$ cat config.mk
export PLATFORM = ihp-sg13g2
export DESIGN_NAME = pc_sequencer
export DESIGN_NICKNAME = d
export VERILOG_FILES = /design/src/rtl/pc_seq_pkg.sv /design/src/rtl/pc_target_calc.sv /design/src/rtl/pc_sequencer.sv
export SDC_FILE = /design/constraint.sdc
export NUM_CORES = 1
export LEC_CHECK = 0
export ABC_CLOCK_PERIOD_IN_PS = 1800
export BUFFER_PORTS_ARGS = -buffer_cell sg13g2_buf_2
export CAP_MARGIN = 40
export CORE_MARGIN = 24
export CORE_UTILIZATION = 50
export DETAILED_ROUTE_END_ITERATION = 12
export PLACE_DENSITY = 0.82
export SLEW_MARGIN = 10
export SYNTH_ARGS = -nofsm -noshare
export SYNTH_HDL_FRONTEND = slang
export SYNTH_SLANG_ARGS = --single-unit
$ cat constraint.sdc
create_clock -name clk -period 1.8 [get_ports clk]
set_input_delay 0.36 -clock clk [delete_from_list [all_inputs] [get_ports clk]]
set_output_delay 0.36 -clock clk [all_outputs]
set_load 0.03 [all_outputs]
$ cat src/rtl/pc_seq_pkg.sv
// rtl/pc_seq_pkg.sv - shared types and constants for the program-counter sequencer
package pc_seq_pkg;

  // Sequencer states: BOOT after reset, RUN while fetching, BUBBLE after a redirect, HALT when frozen
  typedef enum logic [1:0] {
    ST_BOOT   = 2'd0,
    ST_RUN    = 2'd1,
    ST_BUBBLE = 2'd2,
    ST_HALT   = 2'd3
  } pc_state_e;

  // Which source won the redirect priority mux this cycle
  typedef enum logic [1:0] {
    SRC_NONE = 2'd0,
    SRC_BR   = 2'd1,
    SRC_JMP  = 2'd2,
    SRC_EXC  = 2'd3
  } redir_src_e;

  // Default instruction size and its alignment bit count
  localparam int DEF_INSTR_BYTES = 4;

  // log2 of a power-of-two instruction size; 1 byte gives 0 alignment bits
  function automatic int align_bits(input int bytes);
    int n;
    n = 0;
    while ((1 << n) < bytes) n++;
    return n;
  endfunction

  localparam int ALIGN_BITS = align_bits(DEF_INSTR_BYTES);

endpackage

$ cat src/rtl/pc_target_calc.sv
// rtl/pc_target_calc.sv - redirect priority mux, branch adder and alignment check
module pc_target_calc
  import pc_seq_pkg::*;
#(
  parameter int              PC_W        = 10,
  parameter int              INSTR_BYTES = 4,
  parameter int              OFS_W       = 8,
  parameter logic [PC_W-1:0] VECTOR_PC   = PC_W'(12'h180)
) (
  input  logic              exc_valid,
  input  logic              jmp_valid,
  input  logic [PC_W-1:0]   jmp_target,
  input  logic              br_taken,
  input  logic [PC_W-1:0]   br_base,
  input  logic [OFS_W-1:0]  br_ofs,
  output redir_src_e        src,
  output logic [PC_W-1:0]   target,
  output logic              misaligned
);

  localparam int              SHIFT      = align_bits(INSTR_BYTES);
  localparam logic [PC_W-1:0] ALIGN_MASK = PC_W'(INSTR_BYTES - 1);
  localparam logic [PC_W-1:0] INCR       = PC_W'(INSTR_BYTES);

  logic [31:0]     ofs_sx;
  logic [PC_W-1:0] ofs_bytes;
  logic [PC_W-1:0] br_target;
  logic [PC_W-1:0] raw_target;

  // Word offset is sign-extended then scaled to bytes; the sum wraps modulo 2^PC_W
  assign ofs_sx    = {{(32-OFS_W){br_ofs[OFS_W-1]}}, br_ofs};
  assign ofs_bytes = PC_W'(ofs_sx << SHIFT);
  assign br_target = br_base + INCR + ofs_bytes;

  // Priority mux: exception beats jump beats branch
  always_comb begin
    src        = SRC_NONE;
    raw_target = '0;
    if (exc_valid) begin
      src        = SRC_EXC;
      raw_target = VECTOR_PC;
    end else if (jmp_valid) begin
      src        = SRC_JMP;
      raw_target = jmp_target;
    end else if (br_taken) begin
      src        = SRC_BR;
      raw_target = br_target;
    end
  end

  // Low bits are cleared before loading; any set bit is reported as misaligned
  assign target     = raw_target & ~ALIGN_MASK;
  assign misaligned = |(raw_target & ALIGN_MASK);

endmodule

$ cat src/rtl/pc_sequencer.sv
// rtl/pc_sequencer.sv - program-counter state machine and PC register for the fetch front end
module pc_sequencer
  import pc_seq_pkg::*;
#(
  parameter int              PC_W        = 10,
  parameter int              INSTR_BYTES = 4,
  parameter int              OFS_W       = 8,
  parameter logic [PC_W-1:0] RESET_PC    = '0,
  parameter logic [PC_W-1:0] VECTOR_PC   = PC_W'(12'h180)
) (
  input  logic              clk,
  input  logic              rst_n,
  input  logic              fetch_ready,
  input  logic              halt,
  input  logic              resume,
  input  logic              br_taken,
  input  logic [PC_W-1:0]   br_base,
  input  logic [OFS_W-1:0]  br_ofs,
  input  logic              jmp_valid,
  input  logic [PC_W-1:0]   jmp_target,
  input  logic              exc_valid,
  output logic [PC_W-1:0]   pc_out,
  output logic [PC_W-1:0]   npc_out,
  output logic              pc_valid,
  output logic              misalign
);

  localparam logic [PC_W-1:0] INCR = PC_W'(INSTR_BYTES);

  pc_state_e       state;
  logic [PC_W-1:0] pc;
  redir_src_e      redir_src;
  logic [PC_W-1:0] redir_target;
  logic            redir_misaligned;
  logic            redirect;

  pc_target_calc #(
    .PC_W        (PC_W),
    .INSTR_BYTES (INSTR_BYTES),
    .OFS_W       (OFS_W),
    .VECTOR_PC   (VECTOR_PC)
  ) u_target_calc (
    .exc_valid  (exc_valid),
    .jmp_valid  (jmp_valid),
    .jmp_target (jmp_target),
    .br_taken   (br_taken),
    .br_base    (br_base),
    .br_ofs     (br_ofs),
    .src        (redir_src),
    .target     (redir_target),
    .misaligned (redir_misaligned)
  );

  assign redirect = (redir_src != SRC_NONE);

  // State machine and PC register; a redirect wins over halt, resume and back-pressure in every state
  always_ff @(posedge clk or negedge rst_n) begin
    if (!rst_n) begin
      state    <= ST_BOOT;
      pc       <= RESET_PC;
      pc_valid <= 1'b0;
      misalign <= 1'b0;
    end else begin
      misalign <= 1'b0;
      if (redirect) begin
        pc       <= redir_target;
        state    <= ST_BUBBLE;
        pc_valid <= 1'b0;
        misalign <= redir_misaligned;
      end else begin
        case (state)
          ST_BOOT: begin
            state    <= ST_RUN;
            pc_valid <= 1'b1;
          end
          ST_RUN: begin
            if (halt) begin
              state    <= ST_HALT;
              pc_valid <= 1'b0;
            end else if (fetch_ready) begin
              pc <= pc + INCR;
            end
          end
          ST_BUBBLE: begin
            state    <= ST_RUN;
            pc_valid <= 1'b1;
          end
          ST_HALT: begin
            if (resume && !halt) begin
              state    <= ST_RUN;
              pc_valid <= 1'b1;
            end
          end
          default: begin
            state    <= ST_BOOT;
            pc_valid <= 1'b0;
          end
        endcase
      end
    end
  end

  assign pc_out  = pc;
  assign npc_out = pc + INCR;

endmodule

# Word-level counts from Yosys, hierarchy flattened
# Cells that the tools add are included.
op_classes:
  eq_ne: 6
  addsub: 3
  n_reduce_logical: 10
  muxes: 19
op_table:
  columns: ["op", "count"]
  rows:
  - ["$mux W10", 7]
  - ["$add A10 B3 Y10 const B", 2]
  - ["$add A10 B10 Y10", 1]
  - ["$mux W2", 5]
  - ["$ne A3 B3 Y1 const B", 2]
  - ["$pmux W2 S3", 1]
  - ["$reduce_bool A2 Y1", 3]
  - ["$mux W1", 5]
  - ["$eq A2 B2 Y1 const B", 2]
  - ["$reduce_or A2 Y1", 2]
  - ["$pmux W1 S3", 1]
  - ["$reduce_and A3 Y1", 1]
  - ["$eq A2 B1 Y1 const B", 1]
  - ["$logic_not A2 Y1", 1]
  - ["$ne A2 B1 Y1 const B", 1]
  - ["$reduce_and A2 Y1", 1]
  - ["$logic_and A1 B1 Y1", 1]
  - ["$logic_not A1 Y1", 1]
totals:
  reg_bits: 14
  output_inout_bits: 22

# Depth between registers and ports, before layout
# Gate-level depths: netlist of the first run.
depth:
  ltp_word: 7
  ltp_mapped: 7

# Cells and area by module
# From an unflattened synthesis of the first run, not the netlist that was laid out.
unflattened:
  hier_cells: 174
  area_unflattened_um2: 2360.4
modules_own_cells:
  columns: ["mod", "area_each_um2", "cells_each", "n_inst"]
  rows:
  - ["pc_sequencer", 1415.2, 82, 1]
  - ["pc_target_calc", 945.2, 92, 1]

# Worst setup path after synthesis of the first run
# Ideal clock, no wire load.
synth_timing:
  kind: "register to register"
  start: "register pc[2], in the netlist pc_out[2]"
  end: "register pc[9], in the netlist pc_out[9]"
  setup_ns: 0.138
  required_time_ns: 1.662
  arrival_ns: 1.432
  stages_incl_launch_ff: 8
  path_buffers: 0
  period_less_slack_ns: 1.570
  setup_slack_ns: 0.230
  path_cell_list: "dfrbpq_1 and3_2 nand4_1 or2_1 xnor2_1 and2_1 nor3_1 a221oi_1"
synth_via:
  elab_chain_len: 5
synth_rtl:
  columns: ["element", "line", "source"]
  rows:
  - ["start: declaration", "pc_sequencer.sv:31", "logic [PC_W-1:0] pc;"]
  - ["start signal: assignment", "pc_sequencer.sv:66", "pc <= redir_target;"]
  - ["start signal: assignment", "pc_sequencer.sv:81", "pc <= pc + INCR;"]
  - ["$add A10 B3 Y10", null, null]
  - ["net npc_out[9]", "pc_sequencer.sv:23", "output logic [PC_W-1:0] npc_out,"]
  - ["$mux W10", "pc_sequencer.sv:80", "end else if (fetch_ready) begin"]
  - ["$mux W10", "pc_sequencer.sv:77", "if (halt) begin"]
  - ["$mux W10", "pc_sequencer.sv:71", "case (state)"]
  - ["$mux W10", "pc_sequencer.sv:65", "if (redirect) begin"]
# The timed path passes the listed nets, and every way through them passes these cells. The select of a mux whose other input is x is not followed.
# A chain may end at the register's enable or synchronous reset.

# Worst setup path after layout of the first run
layout_timing:
  start: "register pc[3], in the netlist pc_out[3]"
  end: "output npc_out[9]"
layout_via:
  elab_chain_len: 1
layout_rtl:
  columns: ["element", "line", "source"]
  rows:
  - ["$add A10 B3 Y10", "pc_sequencer.sv:104", "assign npc_out = pc + INCR;"]
  - ["end: declaration", "pc_sequencer.sv:23", null]
# Every way passes these cells.

==> results of run 1 <==
[registers in the layout, summed over array words and instances, names as in the netlist]
signal / count
pc_valid: 1
misalign: 1
state: 2
pc_out: 8
[routing by layer]
layer	global-route usage	routed length, um
Metal4	0.004851	276
Metal2	0.1500	2749
Metal3	0.08774	2427
Metal5	0	7
[logic make-up after synthesis]
kind of cell | Yosys count
other cells | 1
compound gates | 49
buf+inv | 19
mux | 1
xor+xnor | 26
simple gates | 60
flops | 12
[synth_stat cells, types with 3 or more instances]
library cell | count | area, um2
nor2_1 | 9 | 65.32
nor2b_1 | 3 | 27.22
nand2_1 | 16 | 116.1
a21o_1 | 4 | 50.80
nor3_1 | 8 | 72.58
a21oi_1 | 15 | 136.1
nand3_1 | 6 | 54.43
dfrbpq_1 | 12 | 587.9
and2_1 | 7 | 63.50
inv_1 | 13 | 70.76
buf_1 | 6 | 43.55
o21ai_1 | 19 | 172.4
nand4_1 | 3 | 32.66
xnor2_1 | 20 | 290.3
a22oi_1 | 4 | 43.39
a221oi_1 | 5 | 72.58
xor2_1 | 6 | 87.09
[power by group through the flow]
stage | Clock [W] | Sequential [W] | Combinational (W)
2_1_floorplan | 0 | 0.000414 | 0.000131
3_3_place_gp | 0 | 0.000396 | 0.000232
3_5_place_dp | 0 | 0.000397 | 0.000239
4_1_cts | 0.0000870 | 0.000391 | 0.000240
5_1_grt | 0.0000978 | 0.000393 | 0.000263
6_report | 0.0000852 | 0.000391 | 0.000240
[stage by stage]
stage	setup slack, ns	util	instances	power [W]
3_3_place_gp	0.2619	0.6691	224	0.0006277
2_1_floorplan	0.2298	-	171	0.0005450
4_1_cts	0.1879	0.6760	227	0.0007175
3_5_place_dp	0.1609	0.6691	224	0.0006357
6_report	0.2042	0.6760	227	0.0007167
5_1_grt	0.08702	0.6760	227	0.0007532
[cell type report]
cell class,count,area (um2),share of cell area
clock buffers,3,27.22,0.01020
flip-flops and latches,12,587.9,0.2203
tie cells,4,29.03,0.01088
repair buffers,59,524.4,0.1965
inverters,13,70.76,0.02651
multi-input cells,136,1430,0.5357
[worst max-delay path, delay by kind of cell, from the launching register on]
kind / cells / cell delay (ns)
XOR/XNOR: 1 / 0.10
buffers and inverters: 1 / 0.14
flip-flops: 1 / 0.27
AND/OR/NAND/NOR: 3 / 0.57
[worst paths after layout]
path | startpoint | endpoint | slack [ns] | cells past startpoint
worst max register to register | pc_out[3] | pc_out[9] | 0.42 | 7
worst min register to register | state[0] | state[1] | 0.33 | 2
worst max-delay path | pc_out[3] | npc_out[9] | 0.20 | 5
worst min-delay path | state[0] | state[1] | 0.33 | 2
max in group asynchronous | rst_n | pc_out[4] | 1.13 | 2
min in group asynchronous | rst_n | pc_out[8] | 0.44 | 1
==> out/results.txt, run 1 <==
outcome: completed
f_max: 626.6 MHz
P&R area growth vs syn: 24.77%
root buffer cell: buf_2
crit path DAT: 1.24 ns
main combinational cell family by area after synthesis: simple AND/OR/NAND/NOR gates
PwrDens: 268.5 nW/um2
worst-path fanout max: 7
CP Capture Type: output port
leakage: 94.34 nW
die area: 12860 um2
Seq cells post-synth: 12
CP Cell Sequence: and3_2 -> nand4_1 -> or2_1 -> xnor2_1 -> buf_2
TritonCTS clock tree: built
PortBufs: 53
NetSw: 0.0002082 W
first-pass GRT wire length: 8.301 mm
Switching Fraction: 0.2905
Post-DP Area: 2642 um2
post-synthesis compound-gate area fraction: 0.2357
Synth Warn #: 1
die width: 113.4 um
endpoints failing setup: 0
initial antenna violation count: 0
clock sinks: 12
CTS clk-pin slew, worst paths: 0.07 ns
gpl congestion: 0.5380
min Tclk post-route: 1.596 ns
Post-CTS Hold Buffers: 0
register area share after synthesis: 0.2748
Mean Syn Cell Area: 12.73 um2
Total Nets Final: 265
Worst Path Required: 1.44 ns
DRT iter0 DRCs: 108
share of cells above drive strength 1: 0.2731
post_cts resized: 0
Synth Cell Area: 2139 um2
RSZ-0062 raised after global routing: false
first-pass detailed-route iteration total: 4
fraction of the mapped netlist area in simple logic gates: 0.2477
# Taps: 0
part of the cycle the worst path needs: 0.8866
CP max stage delay: 0.27 ns
combinational power share: 0.335
DRC viols: 0
# diodes: 0
hold slack: 0.3252 ns
most common cell after layout, fill and taps aside: buf_2
largest net degree at the start of global routing: 9
CORE AREA: 3948 um2
sequential share of power: 0.546
number of fill cells: 208
WS Path Type: reg2out
Int Power: 0.0005084 W
Wirelength per Cell: 24.06 um
crit path launch type: flop
Worst-Skew Late Latency: 0.16 ns
Post-synth top flop: dfrbpq_1
die height: 113.4 um
multiplexer share of the synthesized area: 0.008482
final instance area: 2669 um2
Post-DP HPWL: 4.704 mm
Worst Tran Pin Value: 0.3073 ns
Hold Path Class: reg2reg
Clk pwr share: 0.119
VDD IR-drop max: 0.001187 V
Gate Count Post-Synth: 168
Inserted Clock Buffers: 3
antenna-violating nets left: 0
total congestion overflow: 0
via count: 1356
cell row count: 16
Post-CTS Setup Inserts: 0
CTS H-tree depth: 1
Synth cell types: 26
clk buf depth: 2
Final Skew: 0.0006933 ns
xor/xnor share of the synthesized area: 0.1764
commonest non-fill, non-tap cells in the layout: buf_2 (56), xnor2_1 (20), o21ai_1 (19)
IO Pins: 58
Global Route Usage Sum: 0.05864
max-fanout violation count: 0
Max Slew Vio Count: 0
setup TNS: 0 ns
Final Hold Viols: 0
Crit-path slowest cell: dfrbpq_1
Slew headroom: 0.8775
max-cap viol count: 0
drt total wl: 5.461 mm
Initial Util: 0.5418
vias per cell: 5.974
vias in the first global route: 1339
Power figures use the tool's default switching activity.
==> run 2: changes to the inputs <==
--- a/config.mk
+++ b/config.mk
@@ -5,14 +5,15 @@
 export SDC_FILE = /design/constraint.sdc
 export NUM_CORES = 1
 export LEC_CHECK = 0
-export ABC_CLOCK_PERIOD_IN_PS = 1800
+export ABC_CLOCK_PERIOD_IN_PS = 2000
 export BUFFER_PORTS_ARGS = -buffer_cell sg13g2_buf_2
 export CAP_MARGIN = 40
 export CORE_MARGIN = 24
-export CORE_UTILIZATION = 50
+export CORE_UTILIZATION = 54
 export DETAILED_ROUTE_END_ITERATION = 12
-export PLACE_DENSITY = 0.82
+export PLACE_DENSITY = 0.89
 export SLEW_MARGIN = 10
 export SYNTH_ARGS = -nofsm -noshare
 export SYNTH_HDL_FRONTEND = slang
 export SYNTH_SLANG_ARGS = --single-unit
+export TNS_END_PERCENT = 5
==> constraint.sdc (replaced) <==
create_clock -name clk -period 2 [get_ports clk]
set_input_delay 0.4 -clock clk [delete_from_list [all_inputs] [get_ports clk]]
set_output_delay 0.4 -clock clk [all_outputs]
set_load 0.03 [all_outputs]
==> out/results.txt, run 2 (synthesis results as in run 1) <==
outcome: completed
min Tclk post-route: 1.763 ns
Metal3 WL: 2.073 mm
root buffer cell: buf_2
clock sinks: 12
largest net degree at the start of global routing: 9
max FFs per register: 8
Pwr Total: 0.0006418 W
crit path DAT: 1.36 ns
Post-CTS Hold Buffers: 0
Worst Setup EP: npc_out[9]
Final Skew: 0.001768 ns
first-pass detailed-route iteration total: 4
PortBufs: 53
die area: 12310 um2
via count: 1346
CORE AREA: 3803 um2
Final Hold Viols: 0
drt total wl: 5.398 mm
antenna-violating nets left: 0
post_cts resized: 0
die width: 110.9 um
Worst-Skew Late Latency: 0.16 ns
die height: 110.9 um
# diodes: 0
IO Pins: 58
WS Path Type: reg2out
max-fanout violation count: 0
f_max: 567.2 MHz
Global Route Usage Sum: 0.06075
RSZ-0062 raised after global routing: false
Post-DP HPWL: 4.711 mm
Max Slew Vio Count: 0
vias in the first global route: 1338
part of the cycle the worst path needs: 0.8815
CP startpoint: pc_out[3]
Slew headroom: 0.8826
share of cells above drive strength 1: 0.2743
Worst Tran Pin Value: 0.2943 ns
setup TNS: 0 ns
Worst R2R Path Depth: 7
vias per cell: 5.956
CTS H-tree depth: 1
wire length on Metal4: 221 um
Wirelength per Cell: 23.88 um
gpl congestion: 0.5509
Worst Path Required: 1.60 ns
Total Nets Final: 264
Inserted Clock Buffers: 3
worst-path fanout max: 7
RR Startpoint: pc_out[3]
cell row count: 16
DRC viols: 0
DRT iter0 DRCs: 128
Worst R2R End: pc_out[9]
Metal2 Wirelength: 3.103 mm
leakage: 83.95 nW
FF-to-FF setup slack: 0.53 ns
first-pass GRT wire length: 8.481 mm
hold slack: 0.3254 ns
most common cell after layout, fill and taps aside: buf_2
P&R area growth vs syn: 24.43%
TritonCTS clock tree: built
clk buf depth: 2
VDD IR-drop max: 0.001681 V
initial antenna violation count: 0
max-cap viol count: 0
Initial Util: 0.5625
crit path launch type: flop
Hold Path Class: reg2reg
total congestion overflow: 0
commonest non-fill, non-tap cells in the layout: buf_2 (56), xnor2_1 (20), o21ai_1 (19)
CP Capture Type: output port
PwrDens: 241.1 nW/um2
# Taps: 0
Post-CTS Setup Inserts: 0
CTS clk-pin slew, worst paths: 0.06 ns
post-layout util: 0.6999
endpoints failing setup: 0
-- run 2: cell count changes in the layout (fill, tap and decap cells not counted), sizes merged --
cell	change
buf	-1
-- run 2: how the worst min path moves through the flow --
stage / startpoint / end / slack [ns] / cells past startpoint
6_report: state[0] / state[1] / 0.33 / 2
5_1_grt: state[0] / state[1] / 0.35 / 2
4_1_cts: state[0] / state[1] / 0.32 / 2
3_5_place_dp: state[0] / state[1] / 0.30 / 2
3_3_place_gp: state[0] / state[1] / 0.29 / 2
2_1_floorplan: state[0] / state[1] / 0.28 / 2
-- run 2: through the flow --
stage | cells | cell area (um2) | setup WS (ns)
6_report | 226 | 2662 | 0.2370
5_1_grt | 226 | 2662 | 0.07539
4_1_cts | 226 | 2662 | 0.2277
3_5_place_dp | 223 | 2635 | 0.3463
3_3_place_gp | 223 | 2635 | 0.4200
2_1_floorplan | 171 | 2161 | 0.4298
-- run 2: layer usage --
| layer | up-vias | track usage | part of all wire |
|---|---|---|---|
| Metal1 | 703 | - | - |
| Metal2 | 596 | 0.1729 | 0.57 |
| Metal3 | 47 | 0.08101 | 0.38 |
| Metal4 | 0 | 0.0007755 | 0.041 |
| Metal5 | - | 0 | 0 |
-- run 2: final cells by class --
type,count,area (um2)
multi-input combinational,136,1430
fill,204,1141
sequential,12,587.9
timing repair buffer,58,517.1
inverter,13,70.76
tie,4,29.03
clock buffer,3,27.22
-- run 2: worst max-delay path, cell delays in order, from the launching register on --
cell      delay, ns
dfrbpq_1       0.27
and3_2         0.20
nand4_1        0.27
or2_1          0.20
xnor2_1        0.11
buf_2          0.15
-- run 2: power by group --
| part | internal [W] | switching (W) |
|---|---|---|
| combinational | 0.0000876 | 0.000128 |
| clock | 0.0000300 | 0.0000443 |
| sequential | 0.000340 | 0.0000118 |
==> run 3: changes to the inputs <==
--- a/config.mk
+++ b/config.mk
@@ -9,11 +9,12 @@
 export BUFFER_PORTS_ARGS = -buffer_cell sg13g2_buf_2
 export CAP_MARGIN = 40
 export CORE_MARGIN = 24
-export CORE_UTILIZATION = 54
+export CORE_UTILIZATION = 55
 export DETAILED_ROUTE_END_ITERATION = 12
-export PLACE_DENSITY = 0.89
+export PLACE_DENSITY = 0.84
 export SLEW_MARGIN = 10
 export SYNTH_ARGS = -nofsm -noshare
 export SYNTH_HDL_FRONTEND = slang
+export SYNTH_HIERARCHICAL = 1
 export SYNTH_SLANG_ARGS = --single-unit
 export TNS_END_PERCENT = 5
==> out/results.txt, run 3 <==
die width: 113.5 um
Mean Syn Cell Area: 13.57 um2
vias per cell: 5.709
Inserted Clock Buffers: 3
outcome: completed
FF-to-FF setup slack: 0.84 ns
Hold Path Origin: pc_out[0]
Global Route Usage Sum: 0.05316
CTS H-tree depth: 1
Synth area leader: dfrbpq_1
Gate Count Post-Synth: 174
max FFs per register: 10
max-fanout violation count: 0
RSZ-0062 raised after global routing: false
WS Path Type: in2reg
# diodes: 0
Total Nets Final: 268
Synth Cell Area: 2361 um2
Slew headroom: 0.8671
Worst-Skew Late Latency: 0.18 ns
Metal3 usage: 0.07515
CP Capture Type: flop
worst hold path endpoint: pc_out[0]
DRT iter0 DRCs: 76
gpl congestion: 0.5452
die height: 113.5 um
Post-DP HPWL: 4.413 mm
IO Pins: 58
Synth cell types: 28
via count: 1313
PwrDens: 244.9 nW/um2
Hold Path Class: reg2reg
root buffer cell: buf_2
endpoints failing setup: 0
min Tclk post-route: 1.630 ns
Worst R2R Path Depth: 5
worst-path fanout max: 7
Final Skew: 0.009056 ns
Pwr Total: 0.0006955 W
PortBufs: 57
max-cap viol count: 0
GR peak layer: Metal2
P&R area growth vs syn: 20.29%
count leader, synth: nor2_1
register area share after synthesis: 0.2906
VDD IR-drop max: 0.001393 V
most common cell after layout, fill and taps aside: buf_2
final instance area: 2840 um2
CTS clk-pin slew, worst paths: 0.07 ns
crit path launch type: input port
clock sinks: 14
post_cts resized: 0
commonest non-fill, non-tap cells in the layout: buf_2 (60), nor2_1 (21), xnor2_1 (19)
antenna-violating nets left: 0
Seq cells post-synth: 14
Final Hold Viols: 0
setup TNS: 0 ns
crit path DAT: 1.68 ns
Wirelength per Cell: 21.80 um
Post-synth top flop: dfrbpq_1
Worst Hold Depth: 1
share of cells above drive strength 1: 0.2870
largest net degree at the start of global routing: 9
CORE AREA: 3948 um2
leakage: 86.56 nW
first-pass detailed-route iteration total: 4
vias in the first global route: 1311
die area: 12880 um2
cell row count: 16
Post-CTS Setup Inserts: 0
TritonCTS clock tree: built
Worst R2R End: pc_out[8]
first-pass GRT wire length: 7.617 mm
Post-CTS Hold Buffers: 0
Worst Tran Pin Value: 0.3332 ns
area share of the largest cell type after synthesis: 0.2906
part of the cycle the worst path needs: 0.8150
Metal2 Track Usage GR: 0.1463
Metal4 usage: 0
drt total wl: 5.014 mm
Worst Path Required: 2.05 ns
f_max: 613.5 MHz
initial antenna violation count: 0
DRC viols: 0
RR Startpoint: pc_out[2]
Synth Warn #: 4
Initial Util: 0.5979
clk buf depth: 2
Post-DP Area: 2812 um2
top cells by area, synth: dfrbpq_1 (29%), xnor2_1 (12%), nor2_1 (6.5%)
total congestion overflow: 0
# Taps: 0
Post-synth top cells: nor2_1 (21), xnor2_1 (19), a21oi_1 (15)
Max Slew Vio Count: 0
## run 3: cell types whose count changed in the layout (fill, tap and decap cells not counted), sizes merged, moves of 3 or more
cell | before | now
xor2 | 6 | 9
nor2 | 10 | 21
or2 | 2 | 6
inv | 13 | 3
and2 | 7 | 10
o21ai | 19 | 8
a21o | 4 | 1
buf | 61 | 66
## run 3: worst max-delay path by stage
stage / start / end / slack (ns) / cells past startpoint
2_1_floorplan: br_base[2] / pc_out[8] / 0.45 / 9
3_3_place_gp: br_base[2] / pc_out[8] / 0.30 / 9
3_5_place_dp: br_base[2] / pc_out[8] / 0.22 / 9
4_1_cts: pc_out[2] / npc_out[8] / 0.39 / 5
5_1_grt: pc_out[2] / npc_out[8] / 0.28 / 5
6_report: br_base[2] / pc_out[8] / 0.37 / 9
## run 3: area by class of cell
class / count / area, um2
clock buffers: 3 / 27.22
fillers: 192 / 1109
inverters: 3 / 21.77
multi-input cells: 145 / 1530
flip-flops and latches: 14 / 685.8
tie cells: 2 / 14.52
repair buffers: 63 / 560.7
## run 3: kinds of logic after synthesis
group           count (synthesis)  synth area share
compound gates                 32            0.1368
xor+xnor                       28            0.1722
buf+inv                        14           0.05842
flops                          14            0.2906
mux                             2           0.01537
other cells                     1          0.003075
simple gates                   83            0.3236
## run 3: power by group
part / total [W] / internal, W / switching [W]
sequential: 0.000410 / 0.000394 / 0.0000157
combinational: 0.000206 / 0.0000894 / 0.000117
clock: 0.0000797 / 0.0000301 / 0.0000495
## run 3: layer usage
metal	vias to the layer above	wire, um
Metal1	713	-
Metal4	0	160
Metal2	579	2696
Metal5	-	0
Metal3	21	2157
## run 3: worst max-delay path: stages
cell and delay (ns):
buf_2 0.07, or2_1 0.16, a221oi_1 0.19, nand4_1 0.35, a221oi_1 0.22, a221oi_1 0.07
o21ai_1 0.11, nor2_1 0.06, a21oi_1 0.06
## run 3: metrics by stage
step / instances / util / setup WS [ns] / hold WS (ns)
3_3_place_gp: 227 / 0.7123 / 0.2961 / 0.3137
2_1_floorplan: 175 / - / 0.4457 / 0.2933
5_1_grt: 230 / 0.7192 / 0.2830 / 0.3546
6_report: 230 / 0.7192 / 0.3699 / 0.3379
3_5_place_dp: 227 / 0.7123 / 0.2206 / 0.3229
4_1_cts: 230 / 0.7192 / 0.3937 / 0.3422
